### config.mk
export PLATFORM = asap7
export DESIGN_NAME = dsc_pixel_framer
export DESIGN_NICKNAME = d
export VERILOG_FILES = /design/src/rtl/dsc_pkg.sv /design/src/rtl/dsc_rgb2ycocg.sv /design/src/rtl/dsc_pixel_framer.sv
export SDC_FILE = /design/constraint.sdc
export NUM_CORES = 1
export LEC_CHECK = 0
export ABC_AREA = 1
export BUFFER_PORTS_ARGS = -buffer_cell BUFx2_ASAP7_75t_R
export CAP_MARGIN = 40
export CORE_MARGIN = 1.2
export CORE_UTILIZATION = 55
export CORNER = BC
export DETAILED_ROUTE_END_ITERATION = 12
export PLACE_DENSITY = 0.87
export SYNTH_ARGS = -nofsm -noshare
export SYNTH_HDL_FRONTEND = slang
export SYNTH_SLANG_ARGS = --single-unit
### constraint.sdc
# times in ps, capacitances in fF
create_clock -name i_clk -period 420 [get_ports i_clk]
set_clock_uncertainty 5 [all_clocks]
set_input_delay 21 -clock i_clk [delete_from_list [all_inputs] [get_ports i_clk]]
set_output_delay 21 -clock i_clk [all_outputs]
set_load 5 [all_outputs]
### src/rtl/dsc_pkg.sv
// Shared types and constants for the DSC encoder front end.
package dsc_pkg;

    localparam int DSC_BPC = 8;

    // Bit positions inside the 5-bit pixel position flag vector {eof, eos, eol, sol, sos}
    localparam int FLAG_SOS = 0;
    localparam int FLAG_SOL = 1;
    localparam int FLAG_EOL = 2;
    localparam int FLAG_EOS = 3;
    localparam int FLAG_EOF = 4;
    localparam int FLAG_W   = 5;

    typedef struct packed {
        logic [DSC_BPC-1:0] r;
        logic [DSC_BPC-1:0] g;
        logic [DSC_BPC-1:0] b;
    } dsc_pix_rgb_t;

    typedef struct packed {
        logic        [DSC_BPC-1:0] y;
        logic signed [DSC_BPC:0]   co;
        logic signed [DSC_BPC:0]   cg;
    } dsc_pix_ycc_t;

    // Field order matches the FLAG_* bit indices above
    typedef struct packed {
        logic eof;
        logic eos;
        logic eol;
        logic sol;
        logic sos;
    } dsc_pix_flags_t;

endpackage

### src/rtl/dsc_rgb2ycocg.sv
// Combinational lossless RGB -> YCoCg-R lifting transform.
// Chroma is BPC+1 bits two's complement; luma always lands in 0..2^BPC-1.
module dsc_rgb2ycocg #(
    parameter int BPC = 8
) (
    input  logic [BPC-1:0] i_r,
    input  logic [BPC-1:0] i_g,
    input  logic [BPC-1:0] i_b,
    output logic [BPC-1:0] o_y,
    output logic [BPC:0]   o_co,
    output logic [BPC:0]   o_cg
);

    // Every intermediate fits in BPC+1 signed bits, so modular arithmetic at
    // that width yields exact results without wider temporaries.
    logic signed [BPC:0] w_r;
    logic signed [BPC:0] w_g;
    logic signed [BPC:0] w_b;
    logic signed [BPC:0] w_co;
    logic signed [BPC:0] w_t;
    logic signed [BPC:0] w_cg;

    assign w_r  = $signed({1'b0, i_r});
    assign w_g  = $signed({1'b0, i_g});
    assign w_b  = $signed({1'b0, i_b});
    assign w_co = w_r - w_b;
    assign w_t  = w_b + (w_co >>> 1);
    assign w_cg = w_g - w_t;

    assign o_co = w_co;
    assign o_cg = w_cg;
    assign o_y  = BPC'(w_t + (w_cg >>> 1));

endmodule

### src/rtl/dsc_pixel_framer.sv
// Front stage of the DSC encoder: tags raster pixels with slice/line/frame
// position flags and converts them to YCoCg-R over a fixed 2-stage pipeline.
module dsc_pixel_framer
    import dsc_pkg::*;
#(
    parameter int BPC   = 8,
    parameter int DIM_W = 13
) (
    input  logic             i_clk,
    input  logic             i_rst,
    input  logic [DIM_W-1:0] i_cfg_pic_w,
    input  logic [DIM_W-1:0] i_cfg_pic_h,
    input  logic [DIM_W-1:0] i_cfg_slice_w,
    input  logic [DIM_W-1:0] i_cfg_slice_h,
    input  logic             i_s_valid,
    output logic             o_s_ready,
    input  logic             i_s_sof,
    input  logic [BPC-1:0]   i_s_r,
    input  logic [BPC-1:0]   i_s_g,
    input  logic [BPC-1:0]   i_s_b,
    output logic             o_m_valid,
    input  logic             i_m_ready,
    output logic [BPC-1:0]   o_m_y,
    output logic [BPC:0]     o_m_co,
    output logic [BPC:0]     o_m_cg,
    output logic [4:0]       o_m_flags,
    output logic             o_frame_done,
    output logic [1:0]       o_err_sof
);

    localparam logic [DIM_W-1:0] ONE = DIM_W'(1);

    // Frame geometry captured on each accepted start-of-frame pixel
    logic [DIM_W-1:0] r_picW, r_picH, r_sliceW, r_sliceH;
    // Picture and in-slice position of the next pixel to be accepted
    logic [DIM_W-1:0] r_x, r_y, r_xs, r_ys;
    logic [1:0]       r_errSof;

    logic             r_s1Valid;
    logic [FLAG_W-1:0] r_s1Flags;
    logic [BPC-1:0]   r_s1Y;
    logic [BPC:0]     r_s1Co, r_s1Cg;

    logic             r_mValid;
    logic [FLAG_W-1:0] r_mFlags;
    logic [BPC-1:0]   r_mY;
    logic [BPC:0]     r_mCo, r_mCg;

    logic             w_en, w_accept;
    logic [DIM_W-1:0] w_picW, w_picH, w_sliceW, w_sliceH;
    logic [DIM_W-1:0] w_cx, w_cy, w_cxs, w_cys;
    logic             w_xLast, w_yLast, w_xsLast, w_ysLast;
    logic [FLAG_W-1:0] w_flags;
    logic [DIM_W-1:0] w_xNext, w_yNext, w_xsNext, w_ysNext;
    logic             w_atOrigin;
    logic [BPC-1:0]   w_y;
    logic [BPC:0]     w_co, w_cg;
    dsc_pix_flags_t   w_outFlags;

    // Both stages move together whenever the output register can be overwritten
    assign w_en      = !r_mValid || i_m_ready;
    assign o_s_ready = w_en && !i_rst;
    assign w_accept  = i_s_valid && o_s_ready;

    // A start-of-frame pixel uses the incoming geometry and origin position
    // immediately, so it is tagged as the first pixel even when it arrives early.
    assign w_picW   = i_s_sof ? i_cfg_pic_w   : r_picW;
    assign w_picH   = i_s_sof ? i_cfg_pic_h   : r_picH;
    assign w_sliceW = i_s_sof ? i_cfg_slice_w : r_sliceW;
    assign w_sliceH = i_s_sof ? i_cfg_slice_h : r_sliceH;
    assign w_cx     = i_s_sof ? '0 : r_x;
    assign w_cy     = i_s_sof ? '0 : r_y;
    assign w_cxs    = i_s_sof ? '0 : r_xs;
    assign w_cys    = i_s_sof ? '0 : r_ys;

    assign w_xLast  = (w_cx  == w_picW   - ONE);
    assign w_yLast  = (w_cy  == w_picH   - ONE);
    assign w_xsLast = (w_cxs == w_sliceW - ONE);
    assign w_ysLast = (w_cys == w_sliceH - ONE);

    assign w_atOrigin = (r_x == '0) && (r_y == '0);

    // Position flags; partial right/bottom slices close at the picture edge
    always_comb begin
        w_flags           = '0;
        w_flags[FLAG_SOL] = (w_cxs == '0);
        w_flags[FLAG_SOS] = (w_cxs == '0) && (w_cys == '0);
        w_flags[FLAG_EOL] = w_xsLast || w_xLast;
        w_flags[FLAG_EOS] = (w_xsLast || w_xLast) && (w_ysLast || w_yLast);
        w_flags[FLAG_EOF] = w_xLast && w_yLast;
    end

    // Raster walk: slice column wraps at slice end, row wraps at picture edge,
    // and everything returns to the origin after the last pixel of the frame
    always_comb begin
        w_xNext  = w_cx;
        w_yNext  = w_cy;
        w_xsNext = w_cxs;
        w_ysNext = w_cys;
        if (w_xLast && w_yLast) begin
            w_xNext  = '0;
            w_yNext  = '0;
            w_xsNext = '0;
            w_ysNext = '0;
        end else if (w_xLast) begin
            w_xNext  = '0;
            w_yNext  = w_cy + ONE;
            w_xsNext = '0;
            w_ysNext = (w_ysLast || w_yLast) ? '0 : w_cys + ONE;
        end else begin
            w_xNext  = w_cx + ONE;
            w_xsNext = w_flags[FLAG_EOL] ? '0 : w_cxs + ONE;
        end
    end

    // Position counters advance once per accepted pixel
    always_ff @(posedge i_clk) begin
        if (i_rst) begin
            r_x  <= '0;
            r_y  <= '0;
            r_xs <= '0;
            r_ys <= '0;
        end else if (w_accept) begin
            r_x  <= w_xNext;
            r_y  <= w_yNext;
            r_xs <= w_xsNext;
            r_ys <= w_ysNext;
        end
    end

    // Geometry shadow is only reloaded by a start-of-frame pixel
    always_ff @(posedge i_clk) begin
        if (i_rst) begin
            r_picW   <= '0;
            r_picH   <= '0;
            r_sliceW <= '0;
            r_sliceH <= '0;
        end else if (w_accept && i_s_sof) begin
            r_picW   <= i_cfg_pic_w;
            r_picH   <= i_cfg_pic_h;
            r_sliceW <= i_cfg_slice_w;
            r_sliceH <= i_cfg_slice_h;
        end
    end

    // Sticky framing errors: bit0 early start-of-frame, bit1 missing start-of-frame
    always_ff @(posedge i_clk) begin
        if (i_rst) begin
            r_errSof <= '0;
        end else if (w_accept) begin
            if (i_s_sof && !w_atOrigin) begin
                r_errSof[0] <= 1'b1;
            end
            if (!i_s_sof && w_atOrigin) begin
                r_errSof[1] <= 1'b1;
            end
        end
    end

    dsc_rgb2ycocg #(
        .BPC (BPC)
    ) u_rgb2ycocg (
        .i_r  (i_s_r),
        .i_g  (i_s_g),
        .i_b  (i_s_b),
        .o_y  (w_y),
        .o_co (w_co),
        .o_cg (w_cg)
    );

    // Stage 1 holds the converted pixel and its flags; empty slots travel as bubbles
    always_ff @(posedge i_clk) begin
        if (i_rst) begin
            r_s1Valid <= 1'b0;
            r_s1Flags <= '0;
            r_s1Y     <= '0;
            r_s1Co    <= '0;
            r_s1Cg    <= '0;
        end else if (w_en) begin
            r_s1Valid <= w_accept;
            r_s1Flags <= w_flags;
            r_s1Y     <= w_y;
            r_s1Co    <= w_co;
            r_s1Cg    <= w_cg;
        end
    end

    // Stage 2 is the output register presented to the slice buffer
    always_ff @(posedge i_clk) begin
        if (i_rst) begin
            r_mValid <= 1'b0;
            r_mFlags <= '0;
            r_mY     <= '0;
            r_mCo    <= '0;
            r_mCg    <= '0;
        end else if (w_en) begin
            r_mValid <= r_s1Valid;
            r_mFlags <= r_s1Flags;
            r_mY     <= r_s1Y;
            r_mCo    <= r_s1Co;
            r_mCg    <= r_s1Cg;
        end
    end

    assign w_outFlags   = dsc_pix_flags_t'(r_mFlags);
    assign o_frame_done = !i_rst && r_mValid && i_m_ready && w_outFlags.eof;

    assign o_m_valid = r_mValid;
    assign o_m_flags = r_mFlags;
    assign o_m_y     = r_mY;
    assign o_m_co    = r_mCo;
    assign o_m_cg    = r_mCg;
    assign o_err_sof = r_errSof;

endmodule

# --- Word level (Yosys, flattened, before mapping) ---
# Index checks and enable logic that the tools add are counted.
totals:
  elab_cells: 79
  reg_bits: 170
op_classes:
  eq_ne: 4
  n_reduce_logical: 25
  muxes: 18
  add_sub_neg: 12
ops:
  columns: ["op", "n"]
  rows:
  - ["$mux W13", 18]
  - ["$add A13 B1 Y13 const B", 4]
  - ["$eq A13 B13 Y1", 4]
  - ["$logic_not A13 Y1", 4]
  - ["$sub A13 B1 Y13 const B", 4]
  - ["$logic_and A1 B1 Y1", 12]
  - ["$add A9 B8 Y9", 1]
  - ["$sub A8 B8 Y9", 1]
  - ["$sub A9 B9 Y9", 1]
  - ["$add A8 B8 Y8", 1]
  - ["$logic_not A1 Y1", 4]
  - ["$reduce_and A2 Y1", 2]
  - ["$logic_or A1 B1 Y1", 3]

# --- Depth between registers and ports, before layout ---
depth:
  ltp_word: 7
  mapped_depth: 24
  ltp_nobuf: 24

# --- Cells and area by module ---
# A second synthesis with hierarchy kept.
unflattened:
  hier_cells: 1701
  hier_area_um2: 201.773
by_module_without_submodules:
  columns: ["module", "area_per_inst_um2", "cells_each", "n_inst"]
  rows:
  - ["dsc_pixel_framer", 181.404, 1514, 1]
  - ["dsc_rgb2ycocg", 20.368, 187, 1]

# --- Worst setup path before layout ---
# Ideal clock, no wire load.
synth_timing:
  kind: "input -> register"
  from: "input i_s_b[0]"
  to: "register r_s1Y[7]"
  setup_time_ps: 12.8
  cell_stages: 23
  arrival_ps: 463.2
  slack_ps: -61.0
  path_cell_list: "INVx1 -> NOR2x1 -> INVx1 -> FAx1 -> INVx1 -> NAND2x1 -> FAx1 -> INVx1 -> FAx1 -> INVx1 -> MAJx2 -> INVx1 -> MAJx2 -> OA21x2 -> INVx1 -> FAx1 -> INVx1 -> MAJx2 -> FAx1 -> INVx1 -> FAx1 -> MAJx2 -> OAI22x1"
synth_between:
  elab_chain_len: 4
synth_rtl:
  columns: ["element", "line", "text"]
  rows:
  - ["start: declaration", "dsc_pixel_framer.sv:20", "input logic [BPC-1:0] i_s_b,"]
  - ["$sub A8 B8 Y9", "dsc_rgb2ycocg.sv:26", "assign w_co = w_r - w_b;"]
  - ["$add A9 B8 Y9 *", "dsc_rgb2ycocg.sv:27", "assign w_t = w_b + (w_co >>> 1);"]
  - ["$sub A9 B9 Y9", "dsc_rgb2ycocg.sv:28", "assign w_cg = w_g - w_t;"]
  - ["$add A8 B8 Y8 *", "dsc_rgb2ycocg.sv:32", "assign o_y = BPC'(w_t + (w_cg >>> 1));"]
  - ["end signal: assignment", "dsc_pixel_framer.sv:182", "r_s1Y <= w_y;"]
  - ["end: declaration", "dsc_pixel_framer.sv:41", "logic [BPC-1:0] r_s1Y;"]
# Every way passes the cells marked *; elsewhere a longest branch is shown, timed or not.
# A chain may end at the register's enable or synchronous reset.

# --- Final worst setup path ---
# Same ends and word-level chain as after synthesis.

==> impl_metrics.ini <==
[synth]
ys_async_sr_fraction_pct = 0
syn_inst = 1493
ys.flop_type = DFFHQNx1
synth_nets = 1582
ys_warn_count = 1
syn_area_sq_um = 180
yosysUniqueCellTypes = 43
synth.avg_cell_area_sq_um = 0.121
synth-seq-cells = 170
yosysSeqAreaShare_pct = 27.5

[clock_network]
clockRootBuffer = BUFx4
clock_sinks = 170
path_clk_slew_ps = 14
tritoncts.num_buffers = 17
htreeDepth = 4
cts_buffer_depth = 2
clock_latency_ps = 66
cts_tree = done

[global_routing]
grt_pass1_vias = 13355
grt.overflow.total = 0
grt_max_degree = 75
grt_pass1_wl_microns = 6050
grtUsageTotal_pct = 10.8

[pwr]
ir_drop_v = 0.00437
p_per_area_mw_per_mm2 = 10200
p_leak_nw = 136

[floorplanning]
die_w_microns = 20.5
ios = 117
coreArea_sq_um = 321
num_rows = 66
die_y_microns = 20.5
initial_core_util_pct = 56.1
die_area_sq_um = 420

[detailed_routing]
wl_per_cell_microns = 1.87
totalWireLength_microns = 3660
wl_m3_microns = 1950
m2_length_microns = 1270
wl_m4_microns = 363
routed_via_density = 6.95
dr.pass1.iters = 4
drtAntennaViolNets = 0
drtIter0Drc = 284
num_vias = 13650
drc = 0

[critical_path]
rrSetupSlack_ps = 41
cp_max_fo = 2
crit_type = in -> reg
critPathArrivalTime_ps = 441
required_ps = 464
end_kind = flop
crit_path_start_kind = input port

[layout]
fin_nets = 1907
diodes = 0
area_growth_pct = 18.7
drive_gt1_share_pct = 38.5
multi_input_comb_area_sq_um = 115
final_common_cell = BUFx2
nFillCells = 1515
seq_area_sq_um = 49.6
layoutNonFillerInstCount = 1963
final_cell_mix = BUFx2 (295), INVx1 (227), NAND2x1 (195)

[sta]
fmax_mhz = 2520
worst_pin_slew_ps = 167
fin_tns_setup_ps = 0
setup_viol = 0
finalCritPeriodShare_pct = 94.6
period_needed_ps = 397
slew_violations = 0
slew_headroom_pct = 47.9
hold_viol = 0

[run]
maxCapViolations = 0

[place]
place_inst = 1749
port_buffers = 116
hpwlAfterDp_microns = 2600
gp_congestion = 0.544

[outcome]
status = finished, final reports clean

[min_path]
hold_path_class = in -> reg
## Yosys cell counts (all sizes together), types with 3 or more instances
library cell	number	area, sq um
AND2	31	2.71
AND3	31	2.71
AND4	13	1.33
AND5	7	0.816
AO21	62	5.44
AO22	24	3.15
AO32	18	2.10
AOI21	53	6.18
BUF	58	5.44
DFFHQN	170	49.6
FA	8	1.63
INV	238	10.5
MAJ	9	1.18
NAND2	207	18.8
NAND3	38	7.01
NOR2	172	15.7
NOR3	18	3.41
OA21	81	8.27
OA211	50	5.83
OAI21	71	8.28
OAI22	32	4.67
OR2	10	0.875
OR3	3	0.277
XNOR2	8	1.28
XOR2	73	11.8
## per-stage QoR
stage	total power, mW	hold WS [ps]	instance area [sq um]	util (%)	setup slack [ps]
6_report	2.19	1.78	214	66.6	22.7
5_1_grt	2.25	1.48	214	66.6	-0.598
4_1_cts	2.18	1.31	214	66.5	10.6
3_5_place_dp	1.58	29.8	194	60.3	-44.4
3_3_place_gp	1.56	29.3	193	60.2	-36.0
2_1_floorplan	1.40	26.6	180	-	-47.5
## worst paths after layout
check | from | endpoint | cells past startpoint
max | i_s_b[0] | r_s1Y[7]$_SDFFE_PP0P_ | 24
min | i_s_b[1] | r_s1Co[1]$_SDFFE_PP0P_ | 5
max reg2reg | r_picW[2]$_SDFFE_PP0P_ | r_ys[12]$_SDFFE_PP0P_ | 15
min reg2reg | r_s1Y[2]$_SDFFE_PP0P_ | o_m_y[2]$_SDFFE_PP0P_ | 1
## power by group
group,leakage [nW],switching [mW],internal (mW)
Combinational,103,0.422,0.444
Sequential,27.7,0.0322,0.704
Clock,5.09,0.284,0.302
Total,136,0.739,1.45
## what timing repair did
action | 4_1_cts | 5_1_grt
setup endpoints to repair | 0 | 2
gates resized for setup | 0 | 3
setup buffers | 0 | 2
hold buffers | 179 | 3
hold endpoints to repair | 68 | 2
## registers in the layout, summed over array words and instances, names as in the netlist
| register | flops |
|---|---|
| r_s1Valid | 1 |
| r_s1Cg | 9 |
| o_err_sof | 2 |
| o_m_flags | 5 |
| o_m_cg | 9 |
| o_m_co | 9 |
| r_ys | 13 |
| o_m_valid | 1 |
| r_picH | 13 |
| r_picW | 13 |
| r_s1Co | 9 |
| r_s1Y | 8 |
| r_sliceW | 13 |
| r_s1Flags | 5 |
| r_xs | 13 |
| r_sliceH | 13 |
| r_y | 13 |
| r_x | 13 |
| o_m_y | 8 |
## per-layer routing
layer  up-vias  GRT usage, %  part of all wire, %
M1        5509             -                    -
M2        7399          23.3                   35
M3         655          24.0                   53
M4          87          2.65                  9.9
M5           0          1.96                  2.1
M6           0             0                    0
M7           -             0                    0
## kinds of logic (layout without fill, tap and decap cells)
| group | count (synthesis) | count (layout) | share of synthesized area, % |
|---|---|---|---|
| AND/OR/NAND/NOR | 533 | 533 | 30.0 |
| AO/OA/AOI/OAI | 396 | 396 | 24.9 |
| buffers and inverters | 296 | 634 | 8.84 |
| flip-flops | 170 | 170 | 27.5 |
| XOR/XNOR | 81 | 81 | 7.23 |
| adder cells (fa/ha/maj) | 17 | 17 | 1.56 |
## layout make-up
cell class | count | share of cell area, %
clock buffer | 20 | 1.92
clock inverter | 12 | 1.29
sequential | 170 | 23.2
multi-input combinational | 1027 | 53.7
timing repair buffer | 364 | 13.1
tap | 132 | 1.80
inverter | 238 | 4.99
## worst max-delay path, cell delays in order
cell	delay, ps
BUFx4f	13
INVx8	5
NOR2x2	7
INVx2	8
FAx1	40
INVx1	17
NAND2x1	12
FAx1	22
INVx1	13
FAx1	40
INVx1	14
MAJx2	22
INVx2	5
MAJx2	20
OA21x2	19
INVx2	7
FAx1	38
INVx1	15
MAJx2	23
FAx1	13
INVx1	14
FAx1	17
MAJx2	24
OAI22x1	9
Power figures use the tool's default switching activity.
